Note: the PDK is modified. The flow below ran on ASAP7 with modified .lib files, in which the cells' delays, pin capacitances and power were randomly rescaled. The results are therefore not those of the original ASAP7. The other PDK files (.lef, .gds, wire RC) are unchanged.

**src/rtl/bank_sched_pkg.sv**
```systemverilog
// ---------------------------------------------------------------------------
// bank_sched_pkg
//
// Shared definitions for the column-bank scheduler of the 2D convolution
// datapath.
//   N            number of convolvers; the scheduler owns N+2 column banks
//   BITS_DATA    width of one memory word
//   BITS_IMAGEN  width of one pixel fed to a convolver
//   NBANKS       bank count (N+2)
//   BANK_W       width of a bank index
//   sched_state_t  IDLE / LOAD / RUN / DONE
//   bank_add()   bank index arithmetic modulo the bank count
// ---------------------------------------------------------------------------
package bank_sched_pkg;

    localparam int N           = 2;
    localparam int BITS_DATA   = 13;
    localparam int BITS_IMAGEN = 8;
    localparam int NBANKS      = N + 2;
    localparam int BANK_W      = $clog2(NBANKS);

    typedef logic [BANK_W-1:0] bank_idx_t;

    typedef enum logic [1:0] {
        ST_IDLE,
        ST_LOAD,
        ST_RUN,
        ST_DONE
    } sched_state_t;

    // Every caller adds less than the bank count to an index that is
    // already in range, so a single conditional subtraction is enough to
    // bring the sum back into 0..nbanks-1.
    function automatic bank_idx_t bank_add(input bank_idx_t idx,
                                           input int        inc,
                                           input int        nbanks);
        int sum;
        sum = int'(idx) + inc;
        if (sum >= nbanks) begin
            sum = sum - nbanks;
        end
        return bank_idx_t'(sum);
    endfunction

endpackage

```
**src/rtl/bank_sched_if.sv**
```systemverilog
// ---------------------------------------------------------------------------
// bank_sched_if
//
// Bundle between the control FSM / memory banks / convolvers and the
// bank scheduler.
//   i_load, i_sop, i_chblk, i_eop  FSM phase requests and pulses
//   i_wvalid, i_Data               image word written during LOAD
//   i_cvalid, i_DataConv           convolver results (conv k at slice k)
//   i_MemData                      bank read data (bank j at slice j)
//   o_we, o_MemData                per-bank write enable and write data
//   o_DataConv                     convolver pixels (conv k pixel i at 3k+i)
//   o_Data                         readback word in DONE
//   o_busy, o_done                 phase status
// master: the controller/memory side; slave: the scheduler itself.
// ---------------------------------------------------------------------------
interface bank_sched_if;
    import bank_sched_pkg::*;

    logic                             i_load;
    logic                             i_sop;
    logic                             i_chblk;
    logic                             i_eop;
    logic                             i_wvalid;
    logic [BITS_IMAGEN-1:0]           i_Data;
    logic                             i_cvalid;
    logic [N*BITS_DATA-1:0]           i_DataConv;
    logic [NBANKS*BITS_DATA-1:0]      i_MemData;
    logic [NBANKS-1:0]                o_we;
    logic [NBANKS*BITS_DATA-1:0]      o_MemData;
    logic [3*N*BITS_IMAGEN-1:0]       o_DataConv;
    logic [BITS_DATA-1:0]             o_Data;
    logic                             o_busy;
    logic                             o_done;

    modport master (
        output i_load, i_sop, i_chblk, i_eop,
        output i_wvalid, i_Data, i_cvalid, i_DataConv, i_MemData,
        input  o_we, o_MemData, o_DataConv, o_Data, o_busy, o_done
    );

    modport slave (
        input  i_load, i_sop, i_chblk, i_eop,
        input  i_wvalid, i_Data, i_cvalid, i_DataConv, i_MemData,
        output o_we, o_MemData, o_DataConv, o_Data, o_busy, o_done
    );

endinterface

```
**src/rtl/bank_sched_tap3.sv**
```systemverilog
// ---------------------------------------------------------------------------
// bank_tap3
//
// Pixel tap for one convolver: picks the three consecutive banks starting
// at first_bank (wrapping around the bank ring) and keeps the low
// BITS_IMAGEN bits of each word.
//   mem_data    all bank read words, bank j at slice j
//   first_bank  bank feeding pixel 0
//   pixels      pixel i at slice i
// ---------------------------------------------------------------------------
module bank_tap3
    import bank_sched_pkg::*;
(
    input  logic [NBANKS*BITS_DATA-1:0] mem_data,
    input  bank_idx_t                   first_bank,
    output logic [3*BITS_IMAGEN-1:0]    pixels
);

    // Each pixel comes from the bank i places after first_bank; the bank
    // word is wider than a pixel, so only its low bits are forwarded.
    always_comb begin : tap_select
        bank_idx_t src;
        pixels = '0;
        src    = '0;
        for (int i = 0; i < 3; i++) begin
            src = bank_add(first_bank, i, NBANKS);
            pixels[i*BITS_IMAGEN +: BITS_IMAGEN] =
                mem_data[int'(src)*BITS_DATA +: BITS_IMAGEN];
        end
    end

endmodule

```
**src/rtl/bank_sched.sv**
```systemverilog
// ---------------------------------------------------------------------------
// bank_sched
//
// Column-bank scheduler for the 2D convolution datapath. Owns the N+2
// column banks and decides each cycle which bank is written, which three
// banks feed every convolver and where convolver results are stored,
// using a rotating base pointer instead of ad-hoc bank selection.
//   i_CLK    clock, all state on the rising edge
//   i_reset  synchronous active-high reset; also blocks writes in the
//            cycle it is asserted
//   bus      bank_sched_if slave modport (FSM pulses, image and convolver
//            data in, bank write/readback and convolver pixels out)
//
// Phases:
//   IDLE  pointers held at 0, nothing written
//   LOAD  image words written to bank wptr; i_chblk moves to next bank
//   RUN   convolver k reads banks base+k..base+k+2 and writes its result
//         to bank base+k; i_chblk advances base by N
//   DONE  bank rptr is read back on o_Data; i_chblk moves to next bank
// Pulse priority is i_eop > i_sop > i_chblk.
// ---------------------------------------------------------------------------
module bank_sched
    import bank_sched_pkg::*;
(
    input  logic        i_CLK,
    input  logic        i_reset,
    bank_sched_if.slave bus
);

    sched_state_t state;
    sched_state_t state_nxt;
    bank_idx_t    base;
    bank_idx_t    base_nxt;
    bank_idx_t    wptr;
    bank_idx_t    wptr_nxt;
    bank_idx_t    rptr;
    bank_idx_t    rptr_nxt;
    logic         chblk_ok;

    logic [NBANKS-1:0]            we;
    logic [NBANKS*BITS_DATA-1:0]  mem_wdata;
    logic [3*N*BITS_IMAGEN-1:0]   conv_data;
    logic [BITS_DATA-1:0]         rd_data;
    logic [3*N*BITS_IMAGEN-1:0]   taps;

    // State and bank pointers are the only storage in the block.
    always_ff @(posedge i_CLK) begin
        if (i_reset) begin
            state <= ST_IDLE;
            base  <= '0;
            wptr  <= '0;
            rptr  <= '0;
        end else begin
            state <= state_nxt;
            base  <= base_nxt;
            wptr  <= wptr_nxt;
            rptr  <= rptr_nxt;
        end
    end

    // A change-block pulse only moves a pointer when no higher-priority
    // pulse arrives in the same cycle; in particular a final column done
    // together with end-of-processing leaves base where it was.
    assign chblk_ok = bus.i_chblk && !bus.i_eop && !bus.i_sop;

    // Phase sequencing and pointer updates.
    always_comb begin
        state_nxt = state;
        base_nxt  = base;
        wptr_nxt  = wptr;
        rptr_nxt  = rptr;
        case (state)
            ST_IDLE: begin
                base_nxt = '0;
                wptr_nxt = '0;
                rptr_nxt = '0;
                if (bus.i_load) begin
                    state_nxt = ST_LOAD;
                end
            end
            ST_LOAD: begin
                if (bus.i_sop) begin
                    state_nxt = ST_RUN;
                    base_nxt  = '0;
                end else if (chblk_ok) begin
                    wptr_nxt = bank_add(wptr, 1, NBANKS);
                end
            end
            ST_RUN: begin
                if (bus.i_eop) begin
                    state_nxt = ST_DONE;
                end else if (chblk_ok) begin
                    base_nxt = bank_add(base, N, NBANKS);
                end
            end
            ST_DONE: begin
                if (bus.i_load) begin
                    state_nxt = ST_LOAD;
                    wptr_nxt  = '0;
                end else if (chblk_ok) begin
                    rptr_nxt = bank_add(rptr, 1, NBANKS);
                end
            end
            default: begin
                state_nxt = ST_IDLE;
            end
        endcase
    end

    // One tap per convolver; convolver k window starts at bank base+k.
    generate
        for (genvar k = 0; k < N; k++) begin : g_tap
            bank_idx_t first_bank;
            assign first_bank = bank_add(base, k, NBANKS);
            bank_tap3 u_tap (
                .mem_data   (bus.i_MemData),
                .first_bank (first_bank),
                .pixels     (taps[3*k*BITS_IMAGEN +: 3*BITS_IMAGEN])
            );
        end
    endgenerate

    // Bank write path and readback are combinational so the memories can
    // capture the word on the same edge the scheduler decides to write it.
    // Slices not addressed in the current phase stay at zero. Reset forces
    // the write enables low immediately so an aborted run cannot corrupt a
    // bank on its way back to IDLE.
    always_comb begin : out_path
        bank_idx_t wbank;
        we        = '0;
        mem_wdata = '0;
        conv_data = '0;
        rd_data   = '0;
        wbank     = '0;
        case (state)
            ST_LOAD: begin
                mem_wdata[int'(wptr)*BITS_DATA +: BITS_DATA] =
                    BITS_DATA'(bus.i_Data);
                if (bus.i_wvalid) begin
                    we[wptr] = 1'b1;
                end
            end
            ST_RUN: begin
                conv_data = taps;
                for (int k = 0; k < N; k++) begin
                    wbank = bank_add(base, k, NBANKS);
                    mem_wdata[int'(wbank)*BITS_DATA +: BITS_DATA] =
                        bus.i_DataConv[k*BITS_DATA +: BITS_DATA];
                    if (bus.i_cvalid) begin
                        we[wbank] = 1'b1;
                    end
                end
            end
            ST_DONE: begin
                rd_data = bus.i_MemData[int'(rptr)*BITS_DATA +: BITS_DATA];
            end
            default: begin
            end
        endcase
        if (i_reset) begin
            we = '0;
        end
    end

    assign bus.o_we       = we;
    assign bus.o_MemData  = mem_wdata;
    assign bus.o_DataConv = conv_data;
    assign bus.o_Data     = rd_data;
    assign bus.o_busy     = (state == ST_LOAD) || (state == ST_RUN);
    assign bus.o_done     = (state == ST_DONE);

endmodule

```
**src/flat_wrapper.sv**
```systemverilog
// flat-port wrapper written by rule: the top's interface ports become plain ports
module bank_sched_flat import bank_sched_pkg::*;
  (i_CLK, i_reset, bus_i_load, bus_i_sop, bus_i_chblk, bus_i_eop, bus_i_wvalid, bus_i_Data, bus_i_cvalid, bus_i_DataConv, bus_i_MemData, bus_o_we, bus_o_MemData, bus_o_DataConv, bus_o_Data, bus_o_busy, bus_o_done);
  bank_sched_if bus_i ();
  input  logic i_CLK;
  input  logic i_reset;
  input wire logic [$bits(bus_i.i_load)-1:0] bus_i_load;
  input wire logic [$bits(bus_i.i_sop)-1:0] bus_i_sop;
  input wire logic [$bits(bus_i.i_chblk)-1:0] bus_i_chblk;
  input wire logic [$bits(bus_i.i_eop)-1:0] bus_i_eop;
  input wire logic [$bits(bus_i.i_wvalid)-1:0] bus_i_wvalid;
  input wire logic [$bits(bus_i.i_Data)-1:0] bus_i_Data;
  input wire logic [$bits(bus_i.i_cvalid)-1:0] bus_i_cvalid;
  input wire logic [$bits(bus_i.i_DataConv)-1:0] bus_i_DataConv;
  input wire logic [$bits(bus_i.i_MemData)-1:0] bus_i_MemData;
  output wire logic [$bits(bus_i.o_we)-1:0] bus_o_we;
  output wire logic [$bits(bus_i.o_MemData)-1:0] bus_o_MemData;
  output wire logic [$bits(bus_i.o_DataConv)-1:0] bus_o_DataConv;
  output wire logic [$bits(bus_i.o_Data)-1:0] bus_o_Data;
  output wire logic [$bits(bus_i.o_busy)-1:0] bus_o_busy;
  output wire logic [$bits(bus_i.o_done)-1:0] bus_o_done;
  assign bus_i.i_load = bus_i_load;
  assign bus_i.i_sop = bus_i_sop;
  assign bus_i.i_chblk = bus_i_chblk;
  assign bus_i.i_eop = bus_i_eop;
  assign bus_i.i_wvalid = bus_i_wvalid;
  assign bus_i.i_Data = bus_i_Data;
  assign bus_i.i_cvalid = bus_i_cvalid;
  assign bus_i.i_DataConv = bus_i_DataConv;
  assign bus_i.i_MemData = bus_i_MemData;
  assign bus_o_we = bus_i.o_we;
  assign bus_o_MemData = bus_i.o_MemData;
  assign bus_o_DataConv = bus_i.o_DataConv;
  assign bus_o_Data = bus_i.o_Data;
  assign bus_o_busy = bus_i.o_busy;
  assign bus_o_done = bus_i.o_done;
  bank_sched u_core (.i_CLK(i_CLK), .i_reset(i_reset), .bus(bus_i));
endmodule
```
**config.mk**
```make
export PLATFORM = asap7
export DESIGN_NAME = bank_sched_flat
export DESIGN_NICKNAME = d
export VERILOG_FILES = /design/src/rtl/bank_sched_pkg.sv /design/src/rtl/bank_sched_if.sv /design/src/rtl/bank_sched_tap3.sv /design/src/rtl/bank_sched.sv /design/src/flat_wrapper.sv
export SDC_FILE = /design/constraint.sdc
export NUM_CORES = 1
export LEC_CHECK = 0
export ABC_AREA = 1
export BUFFER_PORTS_ARGS = -buffer_cell BUFx2_ASAP7_75t_R
export CORE_ASPECT_RATIO = 1.5
export CORE_MARGIN = 2
export CORE_UTILIZATION = 45
export CORNER = WC
export CTS_CLUSTER_SIZE = 20
export DETAILED_ROUTE_END_ITERATION = 7
export HOLD_SLACK_MARGIN = 12.0
export PLACE_DENSITY = 0.89
export SYNTH_ARGS = -nofsm -noshare
export SYNTH_HDL_FRONTEND = slang
export SYNTH_SLANG_ARGS = --single-unit
export WC_NLDM_LIB_FILES = /design/modified/asap7sc7p5t_AO_RVT_SS_nldm_211120.lib /design/modified/asap7sc7p5t_INVBUF_RVT_SS_nldm_220122.lib /design/modified/asap7sc7p5t_OA_RVT_SS_nldm_211120.lib /design/modified/asap7sc7p5t_SIMPLE_RVT_SS_nldm_211120.lib /design/modified/asap7sc7p5t_SEQ_RVT_SS_nldm_220123.lib
```
**constraint.sdc**
```tcl
# times in ps, capacitances in fF
create_clock -name i_CLK -period 360 [get_ports i_CLK]
set_input_delay 18 -clock i_CLK [delete_from_list [all_inputs] [get_ports i_CLK]]
set_output_delay 18 -clock i_CLK [all_outputs]
set_load 0.5 [all_outputs]
```
**asap7_excerpts/config.mk**
```make
# Excerpt of asap7/config.mk
# The design's config.mk overrides what is set with ?=.
export DONT_USE_CELLS          = *x1p*_ASAP7* *xp*_ASAP7*
export DONT_USE_CELLS          += SDF* ICG*
export MIN_ROUTING_LAYER       ?= M2
export MIN_CLK_ROUTING_LAYER   ?= M4
export MAX_ROUTING_LAYER       ?= M7
```
**asap7_excerpts/tech.lef**
```lef
# Excerpt of asap7/lef/asap7_tech_1x_201209.lef
LAYER M2
  TYPE ROUTING ;
  DIRECTION HORIZONTAL ;
  WIDTH 0.018 ;
  PITCH 0.045 0.036 ;
END M2
LAYER M3
  TYPE ROUTING ;
  DIRECTION VERTICAL ;
  PITCH 0.036 ;
  WIDTH 0.018 ;
END M3
LAYER M4
  TYPE ROUTING ;
  DIRECTION HORIZONTAL ;
  PITCH 0.048 ;
  WIDTH 0.024 ;
END M4
LAYER M5
  TYPE ROUTING ;
  DIRECTION VERTICAL ;
  PITCH 0.048 ;
  WIDTH 0.024 ;
END M5
LAYER M6
  TYPE ROUTING ;
  DIRECTION HORIZONTAL ;
  PITCH 0.064 ;
  WIDTH 0.032 ;
END M6
LAYER M7
  TYPE ROUTING ;
  DIRECTION VERTICAL ;
  PITCH 0.064 ;
  WIDTH 0.032 ;
  TYPE ROUTING ;
  DIRECTION VERTICAL ;
END M7
# Excerpt of asap7/lef/asap7sc7p5t_28_R_1x_220121a.lef
SITE asap7sc7p5t
  CLASS CORE ;
  SIZE 0.054 BY 0.270 ;
END asap7sc7p5t
```
**asap7_excerpts/setRC.tcl**
```tcl
# Excerpt of asap7/setRC.tcl
# Resistance in kohm and capacitance in fF, per um of wire. Final timing uses extracted values instead.
set_layer_rc -layer M2 -resistance 4.62311E-02 -capacitance 1.84542E-01
set_layer_rc -layer M3 -resistance 3.63251E-02 -capacitance 1.53955E-01
set_layer_rc -layer M4 -resistance 2.03083E-02 -capacitance 1.89434E-01
set_layer_rc -layer M5 -resistance 1.93005E-02 -capacitance 1.71593E-01
set_layer_rc -layer M6 -resistance 1.18619E-02 -capacitance 1.76146E-01
set_layer_rc -layer M7 -resistance 1.25311E-02 -capacitance 1.47030E-01
set_wire_rc -signal -resistance 3.23151E-02 -capacitance 1.73323E-01
set_wire_rc -clock -resistance 5.13971E-02 -capacitance 1.44549E-01
```
**asap7_excerpts/modified/cells.lib**
```liberty
/* modified .lib (not the original values) */
/* An excerpt, not the whole library; the values are the modified ones that the flow read. It holds,
   for a selection of cell families, the type with the most total area after synthesis of the first
   run. It also covers part of the worst setup path after synthesis of the first run. Delay tables
   are given for some arcs of that path, cut to the rows and columns near its slews and loads. Where
   several tables fit an arc's edges, the slowest sets its delay; tables that set no delay on this
   path are left out. The other tables are samples, cut to their first index points. Units and
   nominal conditions, the same in each file, are given once. Everything else is left out. */
/* /design/modified/asap7sc7p5t_AO_RVT_SS_nldm_211120.lib (modified) */
library (asap7sc7p5t_AO_RVT_SS_nldm_211120) {
  delay_model : table_lookup;
  capacitive_load_unit (1,ff);
  leakage_power_unit : "1pW";
  time_unit : "1ps";
  voltage_unit : "1V";
  nom_voltage : 0.63;
  lu_table_template (delay_template_7x7_x1) {
    variable_1 : input_net_transition;
    variable_2 : total_output_net_capacitance;
  }
  power_lut_template (power_template_7x7_x1) {
    variable_1 : input_transition_time;
    variable_2 : total_output_net_capacitance;
  }
  cell (AO22x2_ASAP7_75t_R) {
    area : 0.1458;
    leakage_power () {
      value : 3135.34;
    }
    pin (Y) {
      direction : output;
      function : "(A1 * A2) + (B1 * B2)";
      timing () {
        related_pin : "B1";
        timing_sense : positive_unate;
        timing_type : combinational;
        when : "(!A1 * A2 * B2)";
        cell_rise (delay_template_7x7_x1) {
          index_1 ("20, 40, 80");
          index_2 ("1.44, 2.88");
          values ( \
            "33.4875, 39.2317", \
            "38.2867, 44.0377", \
            "45.9828, 51.9077" \
          );
        }
      }
      internal_power () {
        related_pin : "B2";
        when : "(!A1 * !A2 * B1)";
        rise_power (power_template_7x7_x1) {
          index_1 ("5, 10");
          index_2 ("1.44, 2.88, 5.76");
          values ( \
            "0.165511, 0.17281, 0.179662", \
            "0.163116, 0.169782, 0.176748" \
          );
        }
      }
    }
    pin (A1) {
      direction : input;
      capacitance : 0.442584;
      rise_capacitance : 0.442584;
      fall_capacitance : 0.441151;
    }
    pin (A2) {
      direction : input;
      capacitance : 0.485781;
      rise_capacitance : 0.4824;
      fall_capacitance : 0.485781;
    }
    pin (B1) {
      direction : input;
      capacitance : 0.474058;
      rise_capacitance : 0.474058;
      fall_capacitance : 0.468117;
    }
    pin (B2) {
      direction : input;
      capacitance : 0.5109;
      rise_capacitance : 0.5109;
      fall_capacitance : 0.510638;
    }
  }
}
/* /design/modified/asap7sc7p5t_INVBUF_RVT_SS_nldm_220122.lib (modified) */
library (asap7sc7p5t_INVBUF_RVT_SS_nldm_211120) {
  lu_table_template (delay_template_7x7_x1) {
    variable_1 : input_net_transition;
    variable_2 : total_output_net_capacitance;
  }
  cell (BUFx2_ASAP7_75t_R) {
    area : 0.0729;
    leakage_power () {
      value : 1659.59;
    }
    pin (Y) {
      direction : output;
      function : "A";
      timing () {
        related_pin : "A";
        timing_sense : positive_unate;
        timing_type : combinational;
        cell_rise (delay_template_7x7_x1) {
          index_1 ("5, 10, 20, 40");
          index_2 ("1.44, 2.88, 5.76");
          values ( \
            "18.3053, 22.2786, 29.5241", \
            "19.7281, 23.7192, 30.8901", \
            "22.4228, 26.3778, 33.6299", \
            "27.5265, 31.4969, 38.7558" \
          );
        }
      }
    }
    pin (A) {
      direction : input;
      capacitance : 0.46598;
      rise_capacitance : 0.46598;
      fall_capacitance : 0.465865;
    }
  }
  cell (BUFx3_ASAP7_75t_R) {
    area : 0.08748;
    pin (Y) {
      direction : output;
      function : "A";
      timing () {
        related_pin : "A";
        timing_sense : positive_unate;
        timing_type : combinational;
        cell_rise (delay_template_7x7_x1) {
          index_1 ("10, 20");
          index_2 ("2.88, 5.76, 11.52");
          values ( \
            "20.3578, 25.3858, 34.8756", \
            "23.1578, 28.1789, 37.6654" \
          );
        }
      }
    }
    pin (A) {
      direction : input;
      capacitance : 0.54069;
      rise_capacitance : 0.540644;
      fall_capacitance : 0.54069;
    }
  }
  cell (INVx1_ASAP7_75t_R) {
    area : 0.04374;
    leakage_power () {
      value : 770.802;
    }
    pin (Y) {
      direction : output;
      function : "!A";
    }
    pin (A) {
      direction : input;
      capacitance : 0.572978;
      rise_capacitance : 0.572978;
      fall_capacitance : 0.572331;
    }
  }
  cell (INVx2_ASAP7_75t_R) {
    area : 0.05832;
    pin (Y) {
      direction : output;
      function : "!A";
      timing () {
        related_pin : "A";
        timing_sense : negative_unate;
        timing_type : combinational;
        cell_rise (delay_template_7x7_x1) {
          index_1 ("20, 40, 80");
          index_2 ("2.88, 5.76, 11.52, 23.04");
          values ( \
            "11.0516, 16.3412, 26.8042, 47.833", \
            "14.8445, 20.6138, 31.0659, 52.0972", \
            "19.865, 27.9888, 39.8636, 60.7797" \
          );
        }
      }
    }
    pin (A) {
      direction : input;
      capacitance : 1.09827;
      rise_capacitance : 1.09827;
      fall_capacitance : 1.09657;
    }
  }
}
/* /design/modified/asap7sc7p5t_OA_RVT_SS_nldm_211120.lib (modified) */
library (asap7sc7p5t_OA_RVT_SS_nldm_211120) {
  lu_table_template (delay_template_7x7_x1) {
    variable_1 : input_net_transition;
    variable_2 : total_output_net_capacitance;
  }
  power_lut_template (power_template_7x7_x1) {
    variable_1 : input_transition_time;
    variable_2 : total_output_net_capacitance;
  }
  cell (OAI21x1_ASAP7_75t_R) {
    area : 0.11664;
    leakage_power () {
      value : 1851.93;
    }
    pin (Y) {
      direction : output;
      function : "(!A1 * !A2) + (!B)";
      timing () {
        related_pin : "A1";
        timing_sense : negative_unate;
        timing_type : combinational;
        cell_rise (delay_template_7x7_x1) {
          index_1 ("5, 10");
          index_2 ("0.72, 1.44, 2.88");
          values ( \
            "13.6009, 17.8095, 26.0974", \
            "14.8706, 19.0592, 27.4067" \
          );
        }
      }
      internal_power () {
        related_pin : "B";
        when : "(!A1 * A2)";
        rise_power (power_template_7x7_x1) {
          index_1 ("5, 10, 20");
          index_2 ("0.72, 1.44, 2.88");
          values ( \
            "0.354026, 0.358455, 0.362342", \
            "0.347733, 0.352153, 0.35842", \
            "0.339247, 0.345201, 0.349377" \
          );
        }
      }
    }
    pin (A1) {
      direction : input;
      capacitance : 0.966546;
      rise_capacitance : 0.966546;
      fall_capacitance : 0.957371;
    }
    pin (A2) {
      direction : input;
      capacitance : 0.821905;
      rise_capacitance : 0.821905;
      fall_capacitance : 0.820149;
    }
    pin (B) {
      direction : input;
      capacitance : 1.09751;
      rise_capacitance : 1.09664;
      fall_capacitance : 1.09751;
    }
  }
}
/* /design/modified/asap7sc7p5t_SIMPLE_RVT_SS_nldm_211120.lib (modified) */
library (asap7sc7p5t_SIMPLE_RVT_SS_nldm_211120) {
  lu_table_template (delay_template_7x7_x1) {
    variable_1 : input_net_transition;
    variable_2 : total_output_net_capacitance;
  }
  power_lut_template (power_template_7x7_x1) {
    variable_1 : input_transition_time;
    variable_2 : total_output_net_capacitance;
  }
  cell (AND3x1_ASAP7_75t_R) {
    area : 0.08748;
    leakage_power () {
      value : 1794.28;
    }
    pin (Y) {
      direction : output;
      function : "(A * B * C)";
      timing () {
        related_pin : "B";
        timing_sense : positive_unate;
        timing_type : combinational;
        cell_rise (delay_template_7x7_x1) {
          index_1 ("10, 20, 40");
          index_2 ("1.44, 2.88");
          values ( \
            "24.9067, 31.1565", \
            "26.374, 32.6295", \
            "29.2324, 35.478" \
          );
        }
      }
      internal_power () {
        related_pin : "C";
        rise_power (power_template_7x7_x1) {
          index_1 ("5, 10, 20");
          index_2 ("0.72, 1.44, 2.88");
          values ( \
            "0.119541, 0.123983, 0.128551", \
            "0.116688, 0.121032, 0.125595", \
            "0.112714, 0.116783, 0.121248" \
          );
        }
      }
    }
    pin (A) {
      direction : input;
      capacitance : 0.592561;
      rise_capacitance : 0.59081;
      fall_capacitance : 0.592561;
    }
    pin (B) {
      direction : input;
      capacitance : 0.552024;
      rise_capacitance : 0.552024;
      fall_capacitance : 0.542143;
    }
    pin (C) {
      direction : input;
      capacitance : 0.55117;
      rise_capacitance : 0.55117;
      fall_capacitance : 0.53938;
    }
  }
  cell (NAND2x1_ASAP7_75t_R) {
    area : 0.08748;
    leakage_power () {
      value : 1295.27;
    }
    pin (Y) {
      direction : output;
      function : "(!A) + (!B)";
      timing () {
        related_pin : "A";
        timing_sense : negative_unate;
        timing_type : combinational;
        cell_rise (delay_template_7x7_x1) {
          index_1 ("5, 10");
          index_2 ("0.72, 1.44");
          values ( \
            "11.6241, 15.3099", \
            "12.9009, 16.6184" \
          );
        }
      }
    }
    pin (A) {
      direction : input;
      capacitance : 1.27636;
      rise_capacitance : 1.27636;
      fall_capacitance : 1.23154;
    }
    pin (B) {
      direction : input;
      capacitance : 1.27573;
      rise_capacitance : 1.27561;
      fall_capacitance : 1.27573;
    }
  }
  cell (XOR2x2_ASAP7_75t_R) {
    area : 0.16038;
    leakage_power () {
      value : 3456.11;
    }
    pin (Y) {
      direction : output;
      function : "(A * !B) + (!A * B)";
      timing () {
        related_pin : "A";
        timing_sense : positive_unate;
        timing_type : combinational;
        when : "!B";
        cell_rise (delay_template_7x7_x1) {
          index_1 ("5, 10");
          index_2 ("1.44, 2.88, 5.76");
          values ( \
            "24.6214, 29.1723, 37.0134", \
            "25.7071, 30.2482, 38.0838" \
          );
        }
      }
    }
    pin (A) {
      direction : input;
      capacitance : 1.16074;
      rise_capacitance : 1.0734;
      fall_capacitance : 1.16074;
    }
    pin (B) {
      direction : input;
      capacitance : 1.23458;
      rise_capacitance : 1.23458;
      fall_capacitance : 1.22362;
    }
  }
}
/* /design/modified/asap7sc7p5t_SEQ_RVT_SS_nldm_220123.lib (modified) */
library (asap7sc7p5t_SEQ_RVT_SS_nldm_220123) {
  lu_table_template (delay_template_7x7) {
    variable_1 : input_net_transition;
    variable_2 : total_output_net_capacitance;
  }
  cell (DFFHQNx1_ASAP7_75t_R) {
    area : 0.2916;
    leakage_power () {
      value : 2676;
    }
    pin (QN) {
      direction : output;
      function : "IQN";
      timing () {
        related_pin : "CLK";
        timing_sense : non_unate;
        timing_type : rising_edge;
        cell_fall (delay_template_7x7) {
          index_1 ("5, 10");
          index_2 ("1.44, 2.88, 5.76");
          values ( \
            "71.0714, 83.103, 100.619", \
            "72.7353, 84.779, 102.3" \
          );
        }
      }
    }
    pin (CLK) {
      direction : input;
      capacitance : 0.477903;
      rise_capacitance : 0.477827;
      fall_capacitance : 0.477903;
    }
    pin (D) {
      direction : input;
      capacitance : 0.561457;
      rise_capacitance : 0.561457;
      fall_capacitance : 0.554963;
    }
    ff (IQN,IQNN) {
      clocked_on : "CLK";
      next_state : "!D";
    }
  }
}
```
Results with the modified .lib:
* Use of the excerpt's cells after synthesis of the first run
Instances and area:
- AO22x2 | count 49, area 7.144 um2
- OAI21x1 | count 36, area 4.199 um2
- AND3x1 | count 34, area 2.974 um2
- DFFHQNx1 | count 7, area 2.041 um2
- BUFx2 | count 26, area 1.895 um2
- INVx1 | count 29, area 1.268 um2
- BUFx3 | count 9, area 0.787 um2
- NAND2x1 | count 5, area 0.437 um2
- INVx2 | count 4, area 0.233 um2
- XOR2x2 | count 1, area 0.160 um2
- other types (15) | count 104, area 11.416 um2
- total | count 304, area 32.557 um2

* Cell delays on the worst setup path before layout of the first run
No wires, ideal clock.
Launch: path type register to output, launch clock arrival 0.0 ps
Arc by arc:
- DFFHQNx1 | pins CLK to QN, edges rise to fall, input slew 0.0 ps, fanout 3, load capacitance 2.65 fF, cell delay 79.5 ps
- INVx2 | pins A to Y, edges fall to rise, input slew 48.3 ps, fanout 9, load capacitance 6.63 fF, cell delay 23.8 ps
- AND3x1 | pins B to Y, edges rise to rise, input slew 31.9 ps, fanout 3, load capacitance 1.47 fF, cell delay 28.2 ps
- BUFx3 | pins A to Y, edges rise to rise, input slew 18.6 ps, fanout 10, load capacitance 4.13 fF, cell delay 25.0 ps
- BUFx3 | pins A to Y, edges rise to rise, input slew 19.5 ps, fanout 10, load capacitance 4.74 fF, cell delay 26.3 ps
- AO22x2 | pins B1 to Y, edges rise to rise, input slew 21.6 ps, fanout 2, load capacitance 0.97 fF, cell delay 32.0 ps
- BUFx2 | pins A to Y, edges rise to rise, input slew 16.2 ps, fanout 1, load capacitance 0.50 fF, cell delay 18.8 ps
End of the path: arrival 233.5 ps, data required time 342.0 ps, slack 108.5 ps

Results with the modified .lib:
==> results.sh, run 1 <==
export IMPL_clockBufferDepth=2
export IMPL_clkPwrFrac_pct=6.6
export IMPL_p_seq_share_pct=11.6
export IMPL_synth_area_top_cells="AO22x2 22%, OAI21x1 13%, AND3x1 9.1%"
export IMPL_drv_cap=0
export IMPL_worstSetupStartpointType="flop"
export IMPL_synth_area_sq_um=32.56
export IMPL_final_hold_viol_count=0
export IMPL_synth_cell_types=25
export IMPL_syn_inst=304
export IMPL_wl_per_cell_um=2.421
export IMPL_finClkSkew_ps=1.932
export IMPL_ys_flop_type="DFFHQNx1"
export IMPL_start_util_pct=47.52
export IMPL_rows=37
export IMPL_fillCellCount=378
export IMPL_first_pass_iters=4
export IMPL_yosysSeqAreaShare_pct=6.270
export IMPL_antenna_cells=0
export IMPL_grt_overflow_total=0
export IMPL_critPathRequiredTime_ps=342
export IMPL_yosys_register_bits=7
export IMPL_wl_m3_um=563
export IMPL_final_util_pct=69.23
export IMPL_insertion_delay_ps=40
export IMPL_p_switching_mw=0.1184
export IMPL_synth_nets=398
export IMPL_drt_initial_drc_count=76
export IMPL_hpwl_um=1198
export IMPL_setup_viol_count_final=0
export IMPL_coreArea_sq_um=68.51
export IMPL_vias=3843
export IMPL_min_delay_start="bus_i_sop"
export IMPL_fmax_mhz=2951
export IMPL_slew_limit_headroom_pct=56.11
export IMPL_drv_slew=0
export IMPL_critPathBufInv=2
export IMPL_fin_crit_sh_pct=94.12
export IMPL_post_route_drc_count=0
export IMPL_fin_nets=582
export IMPL_yosysTopAreaCellShare_pct=21.94
export IMPL_finalSetupTns_ps=0
export IMPL_post_synth_cell_area_avg_sq_um=0.1071
export IMPL_m4_length_um=234
export IMPL_outcome="completed"
export IMPL_crit_arrival_ps=321
export IMPL_power_per_cell_area_nw_per_um2=6671
export IMPL_p_comb_share_pct=81.9
export IMPL_grt_pass1_vias=3662
export IMPL_r2r_end="u_core.wptr[1]$_SDFFE_PP0P_"
export IMPL_gp_congestion=0.6195
export IMPL_grt_max_degree=47
export IMPL_cp_slowest_cell="DFFHQNx2"
export IMPL_ioPinCount=213
export IMPL_detail_route_vias_per_cell=6.850
export IMPL_endpoint_kind="output pin"
export IMPL_r2r_cells=8
export IMPL_critPathMaxFanout=46
export IMPL_rsz0062_at_grt="false"
export IMPL_internal_power_mw=0.1972
export IMPL_synth_largest_area_cell="AO22x2"
export IMPL_drive_above_1_share_pct=68.17
export IMPL_ff2ff_setup_slack_ps=86
export IMPL_cts_made_buffers=3
export IMPL_clock_sinks=7
export IMPL_async_flop_share_pct=0
export IMPL_hold_depth=5
export IMPL_min_period_ps=338.8
export IMPL_die_w_um=10.94
export IMPL_yosysWarnings=1
export IMPL_critPathMaxStageDelay_ps=105
export IMPL_drtAntennaViolNets=0
export IMPL_port_buffer_count=212
export IMPL_dieArea_sq_um=157.8
export IMPL_m2_length_um=439
export IMPL_grt_pass1_wl_um=2011
export IMPL_swShare_pct=37.44
export IMPL_critPathKind="flop to output pin"
export IMPL_cts_tree="built"
export IMPL_peakVddDrop_mv=2.122
export IMPL_p_leak_nw=775.6
export IMPL_reg2reg_from="u_core.state[0]$_SDFFE_PP0P_"
export IMPL_holdPathEnd="u_core.base[1]$_SDFFE_PP0P_"
export IMPL_dieHeight_um=14.42
export IMPL_drt_total_wl_um=1358
export IMPL_hp_class="input port to flop"
export IMPL_syn2layout_area_growth_pct=45.68
export IMPL_grt_usage_pct=9.804
export IMPL_worstMarginPinSlew_ps=140.4
export IMPL_cts_root_buf="BUFx2"
export IMPL_crit_chain="AND3x1 -> BUFx3 -> AO22x2 -> BUFx2"
export IMPL_cts_clk_slew_worst_paths_ps=18
export IMPL_cts_htree_levels=1
export IMPL_crit_family="flip-flops"
## Yosys cell counts (5+ instances only)
| library cell | count |
|---|---|
| AO22x2 | 49 |
| OAI21x1 | 36 |
| AND3x1 | 34 |
| INVx1 | 29 |
| AND2x2 | 26 |
| BUFx2 | 26 |
| OA21x2 | 19 |
| AOI21x1 | 18 |
| AO22x1 | 14 |
| AO21x1 | 13 |
| BUFx3 | 9 |
| DFFHQNx1 | 7 |
| NAND2x1 | 5 |
## metrics by stage
stage | total power, mW | hold WS, ps | setup slack, ps | instances | cell area (sq um)
2_1_floorplan | 0.2176 | 10.43 | 108.5 | 304 | 32.56
3_3_place_gp | 0.2938 | 39.69 | 62.27 | 555 | 46.95
3_5_place_dp | 0.2966 | 40.26 | 54.51 | 555 | 46.95
4_1_cts | 0.3175 | 12.03 | 8.294 | 560 | 47.34
5_1_grt | 0.3300 | 21.55 | 10.07 | 561 | 47.43
6_report | 0.3164 | 20.88 | 21.18 | 561 | 47.43
## logic make-up after synthesis
family	count (synthesis)	synth area share, %
buf+inv	78	17.42
xor+xnor	1	0.4926
flops	7	6.270
compound gates	150	56.83
simple gates	68	18.99
## final cells by class
type,instances,area (sq um),area share [%]
flip-flops and latches,7,2.070,4.365
inverters,36,1.764,3.720
repair buffers,221,16.27,34.31
clock buffers,4,0.3208,0.6763
multi-input cells,219,24.84,52.38
well taps,74,2.158,4.550
## repair_timing
action | in CTS | in global routing
setup buffers | 0 | 0
hold buffers | 1 | 1
resized for setup | 0 | 1
hold endpoints to repair | 3 | 1
setup endpoints to repair | 0 | 53
## state kept, by name, indices dropped and copies added (netlist names)
register and flops:
u_core.base 1, u_core.rptr 2, u_core.state 2, u_core.wptr 2
## power by group through the flow
stage	clock (mW)	sequential [mW]	combinational, mW
after floorplan	0	0.0349	0.183
after global placement	0	0.0369	0.257
after detailed placement	0	0.0370	0.260
after CTS	0.0208	0.0364	0.260
after global routing	0.0219	0.0371	0.271
final	0.0207	0.0366	0.259
## worst register-to-register path, delay by kind of cell (launching register included)
| kind | cells | stage delay (ps) |
|---|---|---|
| compound gates | 1 | 34 |
| buf+inv | 4 | 48 |
| flops | 1 | 114 |
| simple gates | 3 | 65 |
## metal layers
layer	vias to the layer above	track usage [%]	part of all wire, %
M1	1448	-	-
M2	1906	17.94	32
M3	394	18.24	41
M4	95	7.050	17
M5	0	5.158	8.8
M6	0	0	0
M7	-	0	0
## cells in the final DEF, fill, tap and decap left out, types with 2 or more instances in the layout
cell type,count
AO21x1,13
OAI21x1,36
AO22x1,14
AOI21x1,18
AO22x2,49
DFFHQNx1,5
DFFHQNx2,2
NAND2x1,5
INVx2,4
BUFx3,6
INVx1,29
BUFx2,217
AND2x2,26
AND3x1,34
OA21x2,19
## worst max-delay path by stage
stage,start,endpoint,depth (start not counted)
floorplan,u_core.state[1]$_SDFFE_PP0P_,bus_o_DataConv[24],6
global placement,u_core.state[0]$_SDFFE_PP0P_,bus_o_MemData[14],4
detailed placement,u_core.state[0]$_SDFFE_PP0P_,bus_o_MemData[14],4
CTS,u_core.state[0]$_SDFFE_PP0P_,bus_o_MemData[14],4
global route,u_core.rptr[0]$_SDFFE_PP0P_,bus_o_Data[0],5
finish,u_core.state[0]$_SDFFE_PP0P_,bus_o_MemData[14],4
No activity file was read; power rests on OpenSTA's default activity.
==> run 2: changes to the inputs <==
CORE_UTILIZATION = 42   (was 45)
PLACE_DENSITY = 0.84   (was 0.89)
clock period = 342 ps   (was 360 ps; I/O delays follow)
Results with the modified .lib:
==> results.sh, run 2 (synthesis gave the netlist of run 1 again) <==
export IMPL_slew_limit_headroom_pct=71.34
export IMPL_grt_overflow_total=0
export IMPL_final_hold_viol_count=0
export IMPL_dieArea_sq_um=165.4
export IMPL_cts_htree_levels=1
export IMPL_grt_pass1_vias=3672
export IMPL_cts_root_buf="BUFx2"
export IMPL_first_pass_iters=4
export IMPL_drt_initial_drc_count=109
export IMPL_antenna_cells=0
export IMPL_layout_commonest_cell="BUFx2"
export IMPL_startpoint="u_core.state[1]$_SDFFE_PP0P_"
export IMPL_dieHeight_um=14.78
export IMPL_clkPwrFrac_pct=6.4
export IMPL_grt_usage_pct=9.344
export IMPL_final_cell_mix="217 x BUFx2, 49 x AO22x2, 36 x OAI21x1"
export IMPL_critPathMaxFanout=45
export IMPL_p_comb_share_pct=82.5
export IMPL_place_area_sq_um=47.24
export IMPL_p_switching_mw=0.1262
export IMPL_power_per_cell_area_nw_per_um2=7071
export IMPL_syn2layout_area_growth_pct=47.47
export IMPL_post_route_drc_count=0
export IMPL_outcome="completed"
export IMPL_swShare_pct=37.17
export IMPL_grt_pass1_wl_um=1989
export IMPL_port_buffer_count=212
export IMPL_detail_route_vias_per_cell=6.705
export IMPL_vias=3822
export IMPL_reg2reg_from="u_core.state[0]$_SDFFE_PP0P_"
export IMPL_finalSetupTns_ps=0
export IMPL_ioPinCount=213
export IMPL_crit_arrival_ps=306
export IMPL_drv_slew=0
export IMPL_clockBufferDepth=2
export IMPL_fin_crit_sh_pct=94.38
export IMPL_finClkSkew_ps=3.097
export IMPL_r2r_end="u_core.wptr[1]$_SDFFE_PP0P_"
export IMPL_worstSetupStartpointType="flop"
export IMPL_rsz0062_at_grt="false"
export IMPL_clock_sinks=7
export IMPL_min_period_ps=322.8
export IMPL_p_leak_nw=784.7
export IMPL_drtAntennaViolNets=0
export IMPL_hp_class="input port to flop"
export IMPL_worstMarginPinSlew_ps=91.70
export IMPL_reg_top3="u_core.rptr x2, u_core.state x2, u_core.wptr x2"
export IMPL_insertion_delay_ps=40
export IMPL_wl_per_cell_um=2.402
export IMPL_power_mw=0.3395
export IMPL_stdcell_area_sq_um=48.01
export IMPL_ff2ff_setup_slack_ps=58
export IMPL_die_w_um=11.19
export IMPL_setup_viol_count_final=0
export IMPL_critPathRequiredTime_ps=325
export IMPL_final_util_pct=63.97
export IMPL_layout_cells_non_filler=570
export IMPL_internal_power_mw=0.2125
export IMPL_drv_cap=0
export IMPL_hpwl_um=1199
export IMPL_coreArea_sq_um=75.06
export IMPL_r2r_cells=9
export IMPL_gp_congestion=0.6036
export IMPL_grt_max_degree=46
export IMPL_dp_cells=561
export IMPL_rows=39
export IMPL_start_util_pct=43.38
export IMPL_peakVddDrop_mv=2.420
export IMPL_cts_tree="built"
export IMPL_cts_made_buffers=3
export IMPL_drt_total_wl_um=1369
export IMPL_fin_nets=587
export IMPL_p_seq_share_pct=11.1
export IMPL_critPathKind="flop to output pin"
export IMPL_fmax_mhz=3098
export IMPL_crit_end="bus_o_DataConv[8]"
export IMPL_endpoint_kind="output pin"
export IMPL_cts_clk_slew_worst_paths_ps=19
export IMPL_drive_above_1_share_pct=68.70
[run 2: cell count changes in the layout (fill, tap and decap cells not counted), sizes merged]
| cell | previous run | this run |
|---|---|---|
| BUF | 225 | 230 |
[run 2: metal layers]
layer / vias to the layer above / wire, um / part of all wire, % / GRT usage (%)
M7: - / 0 / 0 / 0
M6: 0 / 0 / 0 / 0
M5: 0 / 124 / 9.1 / 4.422
M4: 106 / 236 / 17 / 6.867
M3: 348 / 586 / 43 / 18.16
M2: 1910 / 422 / 31 / 16.56
M1: 1458 / - / - / -
[run 2: worst max-delay path, cell delays in order, from the launching register on]
cell      delay (ps)
DFFHQNx1          79
INVx2             24
AND3x1            28
BUFx4             53
AO22x2            48
BUFx2             21
[run 2: power by group through the flow]
stage	clock [mW]	combinational [mW]	sequential [mW]
after floorplan	0	0.192	0.0367
after global placement	0	0.272	0.0389
after detailed placement	0	0.276	0.0391
after CTS	0.0220	0.277	0.0388
after global routing	0.0230	0.293	0.0381
final	0.0218	0.280	0.0375
[run 2: worst min path at each step]
stage | end | cells after the start | slack [ps] | startpoint
2_1_floorplan | u_core.rptr[1]$_SDFFE_PP0P_ | 1 | 10 | i_reset
3_3_place_gp | u_core.state[1]$_SDFFE_PP0P_ | 2 | 39 | i_reset
3_5_place_dp | u_core.rptr[1]$_SDFFE_PP0P_ | 2 | 39 | i_reset
4_1_cts | u_core.base[1]$_SDFFE_PP0P_ | 5 | 18 | bus_i_sop
5_1_grt | u_core.base[1]$_SDFFE_PP0P_ | 5 | 21 | bus_i_sop
6_report | u_core.base[1]$_SDFFE_PP0P_ | 5 | 18 | bus_i_sop
[run 2: layout make-up]
type,instances,area (sq um)
fill,426,27.05
multi-input combinational,219,24.84
timing repair buffer,226,16.72
tap,78,2.274
sequential,7,2.070
inverter,36,1.779
clock buffer,4,0.3208
[run 2: repair_timing]
item	4_1_cts	5_1_grt
gates resized for setup	1	2
setup endpoints to repair	73	46
setup buffers	0	3
hold buffers	2	0
cloned	0	0
hold endpoints to repair	3	0
[run 2: through the flow]
stage	hold WS, ps	setup slack (ps)
2_1_floorplan	9.529	91.44
3_3_place_gp	38.60	46.79
3_5_place_dp	38.83	37.86
4_1_cts	17.53	7.347
5_1_grt	21.22	7.371
6_report	17.91	19.23
==> run 3: changes to the inputs <==
PLACE_DENSITY = unset   (was 0.84)
PLACE_DENSITY_LB_ADDON = 0.1   (was unset)
Results with the modified .lib:
==> results.sh, run 3 (synthesis gave the netlist of run 1 again) <==
export IMPL_outcome="completed"
export IMPL_reg2reg_from="u_core.state[0]$_SDFFE_PP0P_"
export IMPL_final_hold_viol_count=0
export IMPL_use_m3_pct=17.13
export IMPL_cts_made_buffers=3
export IMPL_hold_ws_ps=18.38
export IMPL_rows=39
export IMPL_setup_viol_count_final=0
export IMPL_fmax_mhz=3036
export IMPL_hp_class="input port to flop"
export IMPL_final_util_pct=63.69
export IMPL_power_per_cell_area_nw_per_um2=7023
export IMPL_post_route_drc_count=0
export IMPL_grt_max_degree=49
export IMPL_grt_usage_pct=9.340
export IMPL_dieArea_sq_um=165.4
export IMPL_clock_sinks=7
export IMPL_critPathKind="flop to output pin"
export IMPL_first_pass_iters=4
export IMPL_layout_commonest_cell="BUFx2"
export IMPL_fin_nets=585
export IMPL_finClkSkew_ps=2.550
export IMPL_final_cell_mix="218 x BUFx2, 49 x AO22x2, 36 x OAI21x1"
export IMPL_start_util_pct=43.38
export IMPL_min_delay_start="bus_i_sop"
export IMPL_clockBufferDepth=2
export IMPL_wl_per_cell_um=2.408
export IMPL_fin_crit_sh_pct=96.32
export IMPL_m4_length_um=240
export IMPL_cts_htree_levels=1
export IMPL_vias=3731
export IMPL_grt_pass1_wl_um=1967
export IMPL_grtUsagem4_pct=7.380
export IMPL_p_leak_nw=781.2
export IMPL_ioPinCount=213
export IMPL_rsz0062_at_grt="false"
export IMPL_hold_depth=5
export IMPL_wl_m3_um=551
export IMPL_worstSetupStartpointType="flop"
export IMPL_detail_route_vias_per_cell=6.569
export IMPL_coreArea_sq_um=75.06
export IMPL_cts_tree="built"
export IMPL_crit_arrival_ps=312
export IMPL_m2_length_um=421
export IMPL_grt_pass1_vias=3556
export IMPL_holdPathEnd="u_core.base[1]$_SDFFE_PP0P_"
export IMPL_peakVddDrop_mv=2.119
export IMPL_endpoint_kind="output pin"
export IMPL_cts_root_buf="BUFx2"
export IMPL_insertion_delay_ps=40
export IMPL_ff2ff_setup_slack_ps=63
export IMPL_finalSetupTns_ps=0
export IMPL_grt_busiest_layer="M3"
export IMPL_dieHeight_um=14.78
export IMPL_grt_use_m2_pct=16.44
export IMPL_drv_slew=0
export IMPL_drtAntennaViolNets=0
export IMPL_grt_overflow_total=0
export IMPL_critPathMaxFanout=38
export IMPL_critPathRequiredTime_ps=325
export IMPL_reg_top3="u_core.rptr x2, u_core.state x2, u_core.wptr x2"
export IMPL_cts_clk_slew_worst_paths_ps=19
export IMPL_r2r_cells=8
export IMPL_gp_congestion=0.6009
export IMPL_hpwl_um=1188
export IMPL_port_buffer_count=212
export IMPL_syn2layout_area_growth_pct=46.84
export IMPL_drt_initial_drc_count=127
export IMPL_r2r_end="u_core.wptr[1]$_SDFFE_PP0P_"
export IMPL_min_period_ps=329.4
export IMPL_slew_limit_headroom_pct=69.61
export IMPL_antenna_cells=0
export IMPL_drive_above_1_share_pct=68.57
export IMPL_drv_cap=0
export IMPL_drt_total_wl_um=1368
export IMPL_die_w_um=11.19
export IMPL_worstMarginPinSlew_ps=97.25
export IMPL_cts_setup_buffers=0
-- run 3: changes by cell type in the layout (fill, tap and decap cells not counted) --
cell,change
BUFx3,-2
BUFx2,+1
BUFx4,-1
-- run 3: area by class of cell --
class,instances,area (sq um)
well taps,78,2.274
multi-input cells,219,24.84
inverters,36,1.779
repair buffers,224,16.52
clock buffers,4,0.3208
flip-flops and latches,7,2.070
fillers,463,27.25
-- run 3: worst max-delay path: stages (launching register included) --
cell and delay, ps:
DFFHQNx2 116, AND3x1 26, BUFx3 41, AO22x2 55, BUFx2 23
-- run 3: per-stage QoR --
stage          total power, mW  std cells  worst slack [ps]  cell area [sq um]
3_3_place_gp            0.3132        561             47.04              47.24
4_1_cts                 0.3380        568             11.69              47.79
5_1_grt                 0.3505        568             2.925              47.81
2_1_floorplan           0.2290        304             91.44              32.56
6_report                0.3358        568             12.58              47.81
3_5_place_dp            0.3149        561             40.80              47.24
-- run 3: metal layers --
layer	up-vias	part of all wire (%)
M1	1454	-
M2	1868	31
M3	308	40
M4	101	18
M5	0	11
M6	0	0
M7	-	0
-- run 3: how the worst max path moves through the flow --
stage | from | to | slack, ps
6_report | u_core.state[0]$_SDFFE_PP0P_ | bus_o_DataConv[33] | 13
5_1_grt | u_core.state[0]$_SDFFE_PP0P_ | bus_o_MemData[13] | 3
4_1_cts | u_core.state[0]$_SDFFE_PP0P_ | bus_o_Data[0] | 12
3_5_place_dp | u_core.state[0]$_SDFFE_PP0P_ | bus_o_Data[0] | 41
3_3_place_gp | u_core.state[0]$_SDFFE_PP0P_ | bus_o_Data[0] | 47
2_1_floorplan | u_core.state[1]$_SDFFE_PP0P_ | bus_o_DataConv[24] | 91
-- run 3: where the power goes --
group | internal [mW] | total [mW] | switching, mW
clock | 0.0147 | 0.0223 | 0.00759
combinational | 0.163 | 0.275 | 0.111
sequential | 0.0311 | 0.0386 | 0.00743
total | 0.209 | 0.336 | 0.126
-- run 3: what timing repair did --
item | 4_1_cts | 5_1_grt
resized for setup | 1 | 1
cloned | 0 | 0
endpoints found under the hold margin | 3 | 0
hold buffers | 3 | 0
endpoints found under the setup margin | 17 | 12
